==> src/rtl/axioma_int_ctrl_if.sv <==
// CPU-side interrupt handshake for axioma_int_ctrl.
// master: the CPU core (drives qualifiers and acknowledges).
// slave : the interrupt controller (presents request and vector).
interface axioma_int_ctrl_if;
  logic       global_ie;
  logic       insn_boundary;
  logic       irq_ack;
  logic       reti;
  logic       irq_req;
  logic [4:0] irq_vector;
  logic       in_service;

  modport master (
    output global_ie, insn_boundary, irq_ack, reti,
    input  irq_req, irq_vector, in_service
  );

  modport slave (
    input  global_ie, insn_boundary, irq_ack, reti,
    output irq_req, irq_vector, in_service
  );
endinterface

==> src/rtl/axioma_int_ctrl.sv <==
// axioma_int_ctrl: fixed-priority interrupt controller (source i -> vector i+1,
// index 0 highest). IDLE -> PEND on a qualified instruction boundary, PEND ->
// SERVICE on CPU ack (one-cycle flag-clear pulse), SERVICE -> IDLE on RETI.
// Optional macro AXIOMA_INT_SYNC_EN adds a 2-flop synchronizer on irq_lines
// ahead of the request sample register.
module axioma_int_ctrl #(
  parameter int unsigned NUM_IRQ = 25
) (
  input  logic               clk,
  input  logic               reset,
  input  logic [NUM_IRQ-1:0] irq_lines,
  axioma_int_ctrl_if.slave   cpu,
  output logic [NUM_IRQ-1:0] irq_clear,
  output logic [1:0]         debug_state
);

  typedef enum logic [1:0] {
    IDLE    = 2'b00,
    PEND    = 2'b01,
    SERVICE = 2'b10
  } state_t;

  state_t             state;
  logic [NUM_IRQ-1:0] req_s;
  logic [4:0]         idx_reg;
  logic [4:0]         first_idx;
  logic               any_req;
  logic               irq_req_q;
  logic [4:0]         irq_vector_q;
  logic               in_service_q;

`ifdef AXIOMA_INT_SYNC_EN
  logic [NUM_IRQ-1:0] sync1;
  logic [NUM_IRQ-1:0] sync2;

  // Two-flop synchronizer followed by the request sample register.
  always_ff @(posedge clk or posedge reset) begin
    if (reset) begin
      sync1 <= '0;
      sync2 <= '0;
      req_s <= '0;
    end else begin
      sync1 <= irq_lines;
      sync2 <= sync1;
      req_s <= sync2;
    end
  end
`else
  // Request sample register: one cycle of latency on irq_lines.
  always_ff @(posedge clk or posedge reset) begin
    if (reset) req_s <= '0;
    else       req_s <= irq_lines;
  end
`endif

  // Fixed-priority pick: scanning downward leaves the lowest active index.
  always_comb begin
    first_idx = '0;
    any_req   = |req_s;
    for (int unsigned i = NUM_IRQ; i > 0; i--) begin
      if (req_s[i-1]) first_idx = 5'(i - 1);
    end
  end

  // Controller FSM with all CPU-visible outputs registered alongside state.
  always_ff @(posedge clk or posedge reset) begin
    if (reset) begin
      state        <= IDLE;
      idx_reg      <= '0;
      irq_req_q    <= 1'b0;
      irq_vector_q <= '0;
      irq_clear    <= '0;
      in_service_q <= 1'b0;
    end else begin
      irq_clear <= '0;
      case (state)
        IDLE: begin
          if (cpu.global_ie && cpu.insn_boundary && any_req) begin
            idx_reg      <= first_idx;
            irq_vector_q <= first_idx + 5'd1;
            irq_req_q    <= 1'b1;
            state        <= PEND;
          end
        end
        PEND: begin
          // Ack is tested first so it wins over a simultaneous cancel.
          if (cpu.irq_ack) begin
            irq_clear    <= {{(NUM_IRQ-1){1'b0}}, 1'b1} << idx_reg;
            irq_req_q    <= 1'b0;
            irq_vector_q <= '0;
            in_service_q <= 1'b1;
            state        <= SERVICE;
          end else if (!req_s[idx_reg] || !cpu.global_ie) begin
            irq_req_q    <= 1'b0;
            irq_vector_q <= '0;
            state        <= IDLE;
          end
        end
        SERVICE: begin
          if (cpu.reti) begin
            in_service_q <= 1'b0;
            state        <= IDLE;
          end
        end
        default: begin
          irq_req_q    <= 1'b0;
          irq_vector_q <= '0;
          in_service_q <= 1'b0;
          state        <= IDLE;
        end
      endcase
    end
  end

  assign cpu.irq_req    = irq_req_q;
  assign cpu.irq_vector = irq_vector_q;
  assign cpu.in_service = in_service_q;
  assign debug_state    = state;

endmodule

==> src/flat_wrapper.sv <==
// flat-port wrapper written by rule: the top's interface ports become plain ports
module axioma_int_ctrl_flat 
#(
  parameter int unsigned NUM_IRQ = 25
)
  (clk, reset, irq_lines, irq_clear, debug_state, cpu_global_ie, cpu_insn_boundary, cpu_irq_ack, cpu_reti, cpu_irq_req, cpu_irq_vector, cpu_in_service);
  axioma_int_ctrl_if cpu_i ();
  input  logic clk;
  input  logic reset;
  input  logic [NUM_IRQ-1:0] irq_lines;
  output logic [NUM_IRQ-1:0] irq_clear;
  output logic [1:0] debug_state;
  input wire logic [$bits(cpu_i.global_ie)-1:0] cpu_global_ie;
  input wire logic [$bits(cpu_i.insn_boundary)-1:0] cpu_insn_boundary;
  input wire logic [$bits(cpu_i.irq_ack)-1:0] cpu_irq_ack;
  input wire logic [$bits(cpu_i.reti)-1:0] cpu_reti;
  output wire logic [$bits(cpu_i.irq_req)-1:0] cpu_irq_req;
  output wire logic [$bits(cpu_i.irq_vector)-1:0] cpu_irq_vector;
  output wire logic [$bits(cpu_i.in_service)-1:0] cpu_in_service;
  assign cpu_i.global_ie = cpu_global_ie;
  assign cpu_i.insn_boundary = cpu_insn_boundary;
  assign cpu_i.irq_ack = cpu_irq_ack;
  assign cpu_i.reti = cpu_reti;
  assign cpu_irq_req = cpu_i.irq_req;
  assign cpu_irq_vector = cpu_i.irq_vector;
  assign cpu_in_service = cpu_i.in_service;
  axioma_int_ctrl #(.NUM_IRQ(NUM_IRQ)) u_core (.clk(clk), .reset(reset), .irq_lines(irq_lines), .cpu(cpu_i), .irq_clear(irq_clear), .debug_state(debug_state));
endmodule
==> config.mk <==
export PLATFORM = asap7
export DESIGN_NAME = axioma_int_ctrl_flat
export DESIGN_NICKNAME = d
export VERILOG_FILES = /design/src/rtl/axioma_int_ctrl_if.sv /design/src/rtl/axioma_int_ctrl.sv /design/src/flat_wrapper.sv
export SDC_FILE = /design/constraint.sdc
export NUM_CORES = 1
export LEC_CHECK = 0
export BUFFER_PORTS_ARGS = -buffer_cell BUFx4_ASAP7_75t_R
export CORE_ASPECT_RATIO = 0.8
export CORE_UTILIZATION = 45
export CORNER = BC
export CTS_CLUSTER_DIAMETER = 20
export DETAILED_ROUTE_END_ITERATION = 8
export PLACE_DENSITY = 0.78
export SYNTH_ARGS = -nofsm -noshare
export SYNTH_HDL_FRONTEND = slang
export SYNTH_SLANG_ARGS = --single-unit
==> constraint.sdc <==
# times in ps, capacitances in fF
create_clock -name clk -period 460 [get_ports clk]
set_input_delay 23 -clock clk [delete_from_list [all_inputs] [get_ports clk]]
set_output_delay 23 -clock clk [all_outputs]
set_load 5 [all_outputs]
==> metrics.yaml, run 1 <==
setup_viol: 0
critPathTopFamily: "flip-flops"
drc: 0
slew_viol_final: 0
max_slew_margin_pct: 37.55
synth_largest_area_cell: "DFFASRHQNx1"
cts_buffer_depth: 2
fillers: 502
vdd_drop_max_mv: 3.690
ant_nets: 0
grt_pass1_wl_um: 1338
tightest_slew_ps: 199.8
path_buf_inv: 0
startpoint_type: "register"
worstPathMaxFanout: 30
ctsResizeCount: 0
grt_max_degree: 65
crit_path_start: "u_core.idx_reg[1]$_DFFE_PP0P_"
dp.cells: 470
core_sq_um: 93.78
synth_cells: 286
seqPwrFrac_pct: 39.5
diodes: 0
dr.pass1.iters: 2
cts.clk_slew.worst_paths_ps: 17
cellPowerDensity_nw_per_um2: 8058
synth_comb_area_leader: "simple AND/OR/NAND/NOR gates"
cp_common_cell: "AO32x1"
p_int_uw: 303.2
cellLeakagePower_nw: 28.03
dp_hpwl_um: 595
final_layout_size_suffix_gt1_share_pct: 37.92
cts_made_buffers: 9
routed_wl_um: 806
yosysSeqAreaShare_pct: 56.66
io_buffers: 64
root_buffer: "BUFx4"
cts_tree: "done"
cap_violations: 0
dr_wl_m4_um: 95
switching_share_pct: 36.05
end_kind: "register"
holdWs_ps: 2.240
synth_cell_types: 27
netlist_top_cells_area: "DFFASRHQNx1, INVx1, AND2x2, AND3x1, OA211x2"
die_w_um: 12.91
wl_per_cell_um: 1.504
status: "finished clean"
synth_top_area_share_pct: 56.66
grt_pass1_vias: 3017
synthesis.area_sq_um: 42.82
fin_ws_ps: 167.5
cp.arrival_ps: 335
gp_congestion: 0.5331
vias_per_cell: 5.841
wl_m2_um: 277
die_area_sq_um: 138.4
p_comb_share_pct: 26.4
placed_area_sq_um: 53.41
min_from: "irq_lines[2]"
layout.cells.non_filler: 536
fmax_mhz: 3419
postLayoutCellArea_sq_um: 58.84
hold_path_class: "primary input to register"
h-tree-depth: 3
cp.required_ps: 503
worstSkewPairLatency_ps: 47
hold_viol: 0
fin_crit_sh_pct: 63.58
crit_type: "register to register"
fin_worst_skew_ps: 3.312
final_util_pct: 62.75
grt_setup_unrepaired: "false"
start_util_pct: 45.66
critPathSlowestCell: "DFFASRHQNx1"
ys_seq_elements: 64
grt_use_total_pct: 7.571
ys_warn_count: 1
wl_m3_um: 403
syn_to_final_growth_pct: 37.42
synth_compound_gate_area_share_pct: 14.64
power_uw: 474.2
syn_avg_cell_area_sq_um: 0.1497
post-place-ws_ps: 175.5
synth-xor-area-share_pct: 0.3745
cts.sinks: 64
synth-adder-area-share_pct: 0
largest_registers: "u_core.irq_clear x25, u_core.req_s x25"
switchingPower_uw: 170.9
drt_iter0_markers: 74
grt-ovfl-total: 0
setup_tns_ps: 0
dieHeight_um: 10.73
pwr-share-clk_pct: 34.2
cp_cell_sequence: "NOR2x1 -> AND2x2 -> OA211x2 -> OR3x1 -> AO32x1 -> AO32x1"
vias: 3131
io_pins: 65
min_period_ps: 292.5
reg2reg_from: "u_core.idx_reg[1]$_DFFE_PP0P_"
rows: 32
fin_nets: 498
max_stage_delay_ps: 109
synthSimpleGateAreaFrac_pct: 20.43
[cell families (layout without fill, tap and decap cells)]
logic type | after synthesis | after routing
xor+xnor | 1 | 1
simple gates | 96 | 96
flops | 64 | 64
buf+inv | 70 | 193
compound gates | 54 | 54
other cells | 1 | 64
[tightest hold or removal path: cells and delay by family]
family | cells | cell delay [ps]
buffers and inverters | 3 | 40
[area by class of cell]
cell class	instances	area [sq um]	share of cell area (%)
Inverter	63	2.770	4.708
Tap cell	64	1.866	3.171
Timing Repair Buffer	114	10.18	17.29
Sequential cell	64	24.26	41.23
Multi-Input combinational cell	151	15.18	25.79
Clock buffer	11	1.327	2.255
Clock inverter	5	0.4666	0.7929
Tie cell	64	2.799	4.757
[power groups by stage]
stage / logic [mW] / registers [mW] / clock network (mW)
after global routing: 0.130 / 0.189 / 0.169
after global placement: 0.114 / 0.190 / 0
after floorplan: 0.104 / 0.177 / 0
after detailed placement: 0.115 / 0.191 / 0
final: 0.125 / 0.187 / 0.162
after CTS: 0.124 / 0.187 / 0.163
[cells in the mapped netlist (all sizes together)]
library cell  number
AOI211             1
DFFASRHQN         64
TIEHI              1
OAI21              5
NAND3              1
AO21              13
AO221              3
AND4              15
AO22               1
AOI21              2
OR2                2
AO211              1
AND3              21
NOR2               6
NAND2             19
AOI22              1
AND2              23
AND5               2
AO31               1
OR3                7
BUF                7
AO32               6
XNOR2              1
OA211             15
OA21               5
INV               63
[worst paths after layout]
check	end	depth (start not counted)	slack, ps
worst max-delay path	u_core.cpu.irq_vector[0]$_DFFE_PP0P_	6	168
worst min-delay path	u_core.req_s[2]$_DFF_PP0_	3	2
worst max register to register	u_core.cpu.irq_vector[0]$_DFFE_PP0P_	6	168
worst min register to register	u_core.irq_clear[8]$_DFF_PP0_	1	46
max in group asynchronous	u_core.irq_clear[14]$_DFF_PP0_	2	396
min in group asynchronous	u_core.req_s[10]$_DFF_PP0_	2	26
[layout by cell type (no fill, tap or decap), drive strengths merged, types with 6 or more instances in the layout]
cell and instances:
OA211 15, AO21 13, OR3 7, TIEHI 64
AND2 23, BUF 125, INV 68, AO32 6
DFFASRHQN 64, NOR2 6, NAND2 19, AND3 21
AND4 15
[per-layer routing]
layer	global-route usage [%]	share of wire (%)	vias to the layer above
M4	3.637	12	31
M7	0	0	-
M3	15.43	50	182
M1	-	-	1245
M6	0	0	0
M2	15.58	34	1673
M5	2.576	3.6	0
[what timing repair did]
item                      CTS  global route
setup buffers               0             0
hold endpoints to repair   25             0
hold buffers               50             0
(Power assumes the default switching activity.)
==> run 2: changes to the inputs <==
Clock period 460 ps to 280 ps, I/O delays scaled along.
==> run 2 against run 1 <==
Against the previous run: critical path depth up 2; utilization up 2.3 points; first-iteration DRC count up 5.4%; sequential share of layout area down 1.5 points; via count up 4.0%; total power up 64%; worst hold slack better by 0.17 ps; clock power up 53%; die area unchanged; clock skew down 0.65 ps; maximum frequency up 20%; non-clock buffer count up 30; critical path type unchanged; critical endpoint is now u_core.cpu.irq_vector[3]$_DFFE_PP0P_.
==> metrics.yaml, run 2 (same netlist as run 1, synthesis figures left out) <==
rows: 32  # unchanged
drc: 0  # unchanged
dr.pass1.iters: 4  # +2
cellPowerDensity_nw_per_um2: 12740  # +58%
switchingPower_uw: 283.5  # +66%
setup_viol: 0  # unchanged
grt_use_total_pct: 7.799  # +0.23 points
cts_made_buffers: 9  # unchanged
routed_wl_um: 846  # +5.0%
die_w_um: 12.91  # unchanged
ant_nets: 0  # unchanged
fin_worst_skew_ps: 2.665  # -0.6461 ps
syn_to_final_growth_pct: 42.49
status: "finished clean"
grt_max_degree: 65  # unchanged
fin_nets: 528  # +6.0%
cts_setup_buffers: 0  # unchanged
hold_path_class: "primary input to register"
final_layout_size_suffix_gt1_share_pct: 41.63  # +3.7 points
layout.cells.most_common_list: "BUFx2, BUFx4, DFFASRHQNx1, TIEHIx1, INVx1"
layout.cells.non_filler: 566  # +5.6%
final_util_pct: 65.07  # +2.3 points
drt_iter0_markers: 78  # +5.4%
grt_pass1_wl_um: 1365  # +2.0%
dp.cells: 475  # +1.1%
p_comb_share_pct: 31.8  # +5.4 points
grt-ovfl-total: 0  # unchanged
cp.arrival_ps: 286  # -49 ps
seqPwrFrac_pct: 36.3  # -3.2 points
wl_per_cell_um: 1.495  # -0.60%
vdd_drop_max_mv: 5.614  # +52%
die_area_sq_um: 138.4  # unchanged
io_pins: 65  # unchanged
core_sq_um: 93.78  # unchanged
cts_buffer_depth: 2  # unchanged
start_util_pct: 45.66  # unchanged
cts.sinks: 64  # unchanged
layout_commonest_cell: "BUFx2"
gp_congestion: 0.6107  # +15%
worstSkewPairLatency_ps: 46  # about the same
grt_setup_unrepaired: "false"
setup_tns_ps: 0  # unchanged
hold_viol: 0  # unchanged
h-tree-depth: 3  # unchanged
crit_type: "register to register"
fmax_mhz: 4087  # +20%
pwr-share-clk_pct: 31.9  # -2.3 points
slew_viol_final: 0  # unchanged
cellLeakagePower_nw: 29.44  # +5.0%
vias_per_cell: 5.751  # -1.5%
cts.clk_slew.worst_paths_ps: 16  # about the same
end_kind: "register"
fin_crit_sh_pct: 87.40  # +24 points
tightest_slew_ps: 200.8  # +0.9944 ps
vias: 3255  # +4.0%
max_slew_margin_pct: 37.24  # -0.31 points
cap_violations: 0  # unchanged
largest_registers: "u_core.irq_clear x25, u_core.req_s x25"
switching_share_pct: 36.45  # +0.41 points
grt_pass1_vias: 3061  # +1.5%
dp_hpwl_um: 593.1  # -0.32%
dieHeight_um: 10.73  # unchanged
cts_tree: "done"
cp.required_ps: 321  # -181 ps
min_period_ps: 244.7  # -47.77 ps
p_int_uw: 494.1  # +63%
root_buffer: "BUFx4"
io_buffers: 64  # unchanged
startpoint_type: "register"
diodes: 0  # unchanged
worstPathMaxFanout: 8  # -73%
## run 2: metrics by stage
step / total power, mW / hold slack (ps) / cell area [sq um] / setup WS [ps]
floorplan: 0.4619 / 4.028 / 45.58 / 57.77
global placement: 0.5096 / 20.26 / 53.90 / 43.47
detailed placement: 0.5121 / 20.28 / 53.90 / 39.03
CTS: 0.7780 / 1.182 / 61.02 / 36.34
global route: 0.8027 / 1.470 / 61.02 / 27.99
finish: 0.7775 / 2.414 / 61.02 / 35.29
## run 2: final cells by class
cell class	count	area, sq um
Sequential cell	64	24.26
Tap cell	64	1.866
Clock buffer	10	1.152
Clock inverter	6	0.4957
Multi-Input combinational cell	151	15.18
Tie cell	64	2.799
Timing Repair Buffer	144	12.50
Inverter	63	2.770
Fill cell	475	32.76
## run 2: timing repair
action                                 4_1_cts  5_1_grt
endpoints found under the hold margin       25        0
hold buffers                                75        0
resized for setup                            0        0
## run 2: per-layer routing
metal,GRT usage (%),vias up,routed length (um)
M1,-,1305,-
M2,15.65,1743,288
M3,16.61,169,437
M4,3.608,38,94
M5,2.269,0,27
M6,0,0,0
M7,0,-,0
## run 2: worst max-delay path: stages (launching register included)
cell	delay (ps)
DFFASRHQNx1	54
AND2x2	23
AND3x1	25
AND4x1	28
AO21x1	23
NOR2x1	22
BUFx3	26
AND2x2	20
AO221x1	20
## run 2: path summary, 6_finish.rpt
path | depth (start not counted) | startpoint | slack, ps | end
max in group asynchronous | 2 | reset | 223 | u_core.cpu.in_service$_DFFE_PP0P_
hold / removal | 4 | cpu_reti | 2 | u_core.debug_state[1]$_DFFE_PP0P_
setup reg to reg | 8 | u_core.req_s[8]$_DFF_PP0_ | 35 | u_core.cpu.irq_vector[3]$_DFFE_PP0P_
hold reg to reg | 1 | u_core.idx_reg[4]$_DFFE_PP0P_ | 46 | u_core.irq_clear[8]$_DFF_PP0_
min in group asynchronous | 2 | reset | 17 | u_core.irq_clear[7]$_DFF_PP0_
setup / recovery | 8 | u_core.req_s[8]$_DFF_PP0_ | 35 | u_core.cpu.irq_vector[3]$_DFFE_PP0P_
## run 2: power groups by stage
stage	sequential (mW)	clock (mW)	combinational [mW]
5_1_grt	0.284	0.261	0.258
3_3_place_gp	0.288	0	0.221
2_1_floorplan	0.290	0	0.171
3_5_place_dp	0.289	0	0.223
6_report	0.282	0.248	0.247
4_1_cts	0.282	0.250	0.246
==> run 3: changes to the inputs <==
Settings changed: REMOVE_ABC_BUFFERS set to 1, SKIP_LAST_GASP set to 1.
==> run 3 against run 2 <==
Against the previous run: worst setup slack better by 1.4 ps; non-clock buffer count is 2 higher; design area is essentially flat; register-to-register slack about the same; largest cell class unchanged; die area unchanged; critical endpoint is now u_core.idx_reg[1]$_DFFE_PP0P_; sequential cell count unchanged; clock-buffer cell count decreased by 1; worst hold slack got worse by 0.16 ps.
==> metrics.yaml, run 3 (same netlist as run 1, synthesis figures left out) <==
switching_share_pct: 38.29  # +1.8 points
cts_setup_buffers: 0  # unchanged
worstPathMaxFanout: 9  # +1
io_pins: 65  # unchanged
dp_hpwl_um: 599.7  # +1.1%
slew_viol_final: 0  # unchanged
crit_type: "register to register"
cellLeakagePower_nw: 29.42  # about the same
fin_worst_skew_ps: 3.974  # +1.308 ps
grt_use_total_pct: 8.001  # +0.20 points
cp.arrival_ps: 277  # -9 ps
root_buffer: "BUFx4"
wl_m2_um: 304  # +5.6%
core_sq_um: 93.78  # unchanged
layout.cells.most_common_list: "BUFx2, BUFx4, DFFASRHQNx1, TIEHIx1, INVx1"
cts.clk_slew.worst_paths_ps: 18  # +2 ps
final_layout_size_suffix_gt1_share_pct: 41.87  # +0.23 points
seqPwrFrac_pct: 36.6  # +0.3 points
grt_pass1_vias: 3158  # +3.2%
fmax_mhz: 4110  # +0.58%
die_area_sq_um: 138.4  # unchanged
cts_buffer_depth: 2  # unchanged
p_comb_share_pct: 32.2  # +0.4 points
routed_wl_um: 863  # +2.0%
startpoint_type: "register"
hold_viol: 0  # unchanged
switchingPower_uw: 294.6  # +3.9%
cts.sinks: 64  # unchanged
fin_nets: 530  # +0.38%
fin_ws_ps: 36.70  # +1.411 ps
hold_path_class: "primary input to register"
post-place-ws_ps: 41.28  # +2.251 ps
start_util_pct: 45.66  # unchanged
drt_iter0_markers: 84  # +7.7%
ant_nets: 0  # unchanged
wl_per_cell_um: 1.519  # +1.7%
critPathSlowestCell: "DFFASRHQNx1"
die_w_um: 12.91  # unchanged
diodes: 0  # unchanged
p_int_uw: 474.8  # -3.9%
max_stage_delay_ps: 55  # about the same
vdd_drop_max_mv: 5.661  # +0.85%
cap_violations: 0  # unchanged
drc: 0  # unchanged
cts_made_buffers: 9  # unchanged
cp.required_ps: 314  # -7 ps
syn_to_final_growth_pct: 42.60  # about the same
layout_commonest_cell: "BUFx2"
grt_pass1_wl_um: 1411  # +3.4%
io_buffers: 64  # unchanged
max_slew_margin_pct: 53.43  # +16 points
vias: 3277  # +0.68%
vias_per_cell: 5.769  # +0.32%
fin_crit_sh_pct: 86.89  # -0.50 points
setup_viol: 0  # unchanged
wl_m3_um: 450  # +3.0%
end_kind: "register"
rows: 32  # unchanged
status: "finished clean"
grt_setup_unrepaired: "false"
cp_cell_sequence: "AND2x2 -> AND3x1 -> AND4x1 -> AO21x1 -> NOR2x1 -> BUFx3 -> NAND2x1 -> OA21x2"
grt_max_degree: 65  # unchanged
tightest_slew_ps: 149.0  # -51.81 ps
path_buf_inv: 1  # unchanged
h-tree-depth: 3  # unchanged
grt-ovfl-total: 0  # unchanged
dr_wl_m4_um: 78  # -17%
critPathTopFamily: "simple AND/OR/NAND/NOR gates"
dieHeight_um: 10.73  # unchanged
worstSkewPairLatency_ps: 48  # +2 ps
dr.pass1.iters: 4  # unchanged
largest_registers: "u_core.irq_clear x25, u_core.req_s x25"
min_period_ps: 243.3  # -1.411 ps
pwr-share-clk_pct: 31.1  # -0.8 points
setup_tns_ps: 0  # unchanged
gp_congestion: 0.5850  # -4.2%
cts_tree: "done"
holdWs_ps: 2.257  # -0.1570 ps
cellPowerDensity_nw_per_um2: 12600  # -1.1%
-- run 3: changes by cell type in the layout (fill, tap and decap cells not counted), sizes merged --
cell,change
INV,+1
BUF,+1
-- run 3: final timing paths --
| path | slack (ps) | startpoint | to | depth (start not counted) |
|---|---|---|---|---|
| setup / recovery | 37 | u_core.req_s[8]$_DFF_PP0_ | u_core.idx_reg[1]$_DFFE_PP0P_ | 8 |
| hold / removal | 2 | cpu_reti | u_core.debug_state[1]$_DFFE_PP0P_ | 4 |
| max in group asynchronous | 235 | reset | u_core.irq_clear[24]$_DFF_PP0_ | 3 |
| setup reg to reg | 37 | u_core.req_s[8]$_DFF_PP0_ | u_core.idx_reg[1]$_DFFE_PP0P_ | 8 |
| hold reg to reg | 47 | u_core.idx_reg[4]$_DFFE_PP0P_ | u_core.irq_clear[8]$_DFF_PP0_ | 1 |
| min in group asynchronous | 4 | reset | u_core.req_s[14]$_DFF_PP0_ | 3 |
-- run 3: repair_timing --
item | in CTS | in global routing
hold buffers | 75 | 0
resized for setup | 0 | 0
endpoints found under the hold margin | 25 | 0
-- run 3: per-stage QoR --
stage | instance area (sq um) | utilization, % | std cells | power, mW
4_1_cts | 61.06 | 65.11 | 568 | 0.7692
3_3_place_gp | 54.02 | 57.60 | 477 | 0.5097
5_1_grt | 61.06 | 65.11 | 568 | 0.7938
2_1_floorplan | 44.99 | - | 342 | 0.4528
6_report | 61.06 | 65.11 | 568 | 0.7695
3_5_place_dp | 54.02 | 57.60 | 477 | 0.5124
-- run 3: worst register-to-register path, stage delays in order, from the launching register on --
cell	delay [ps]
DFFASRHQNx1	55
AND2x2	23
AND3x1	26
AND4x1	29
AO21x1	23
NOR2x1	18
BUFx3	26
NAND2x1	13
OA21x2	16
-- run 3: cell type report --
cell class,count,area (sq um)
tie,64,2.799
timing repair buffer,146,12.61
sequential,64,24.26
tap,64,1.866
inverter,63,2.770
clock buffer,9,0.9185
fill,447,32.72
multi-input combinational,151,15.18
clock inverter,7,0.6561
-- run 3: power groups by stage --
stage                     Sequential, mW  Combinational (mW)  Clock, mW
after CTS                          0.282               0.246      0.241
final                              0.282               0.248      0.239
after floorplan                    0.308               0.144          0
after global placement             0.288               0.222          0
after detailed placement           0.289               0.224          0
after global routing               0.283               0.258      0.252
-- run 3: metal layers --
| metal | GRT usage [%] | part of all wire (%) | vias to the layer above |
|---|---|---|---|
| M1 | - | - | 1309 |
| M2 | 15.46 | 35 | 1748 |
| M3 | 17.68 | 52 | 186 |
| M4 | 3.317 | 9.0 | 34 |
| M5 | 2.545 | 3.4 | 0 |
| M6 | 0 | 0 | 0 |
| M7 | 0 | 0 | - |
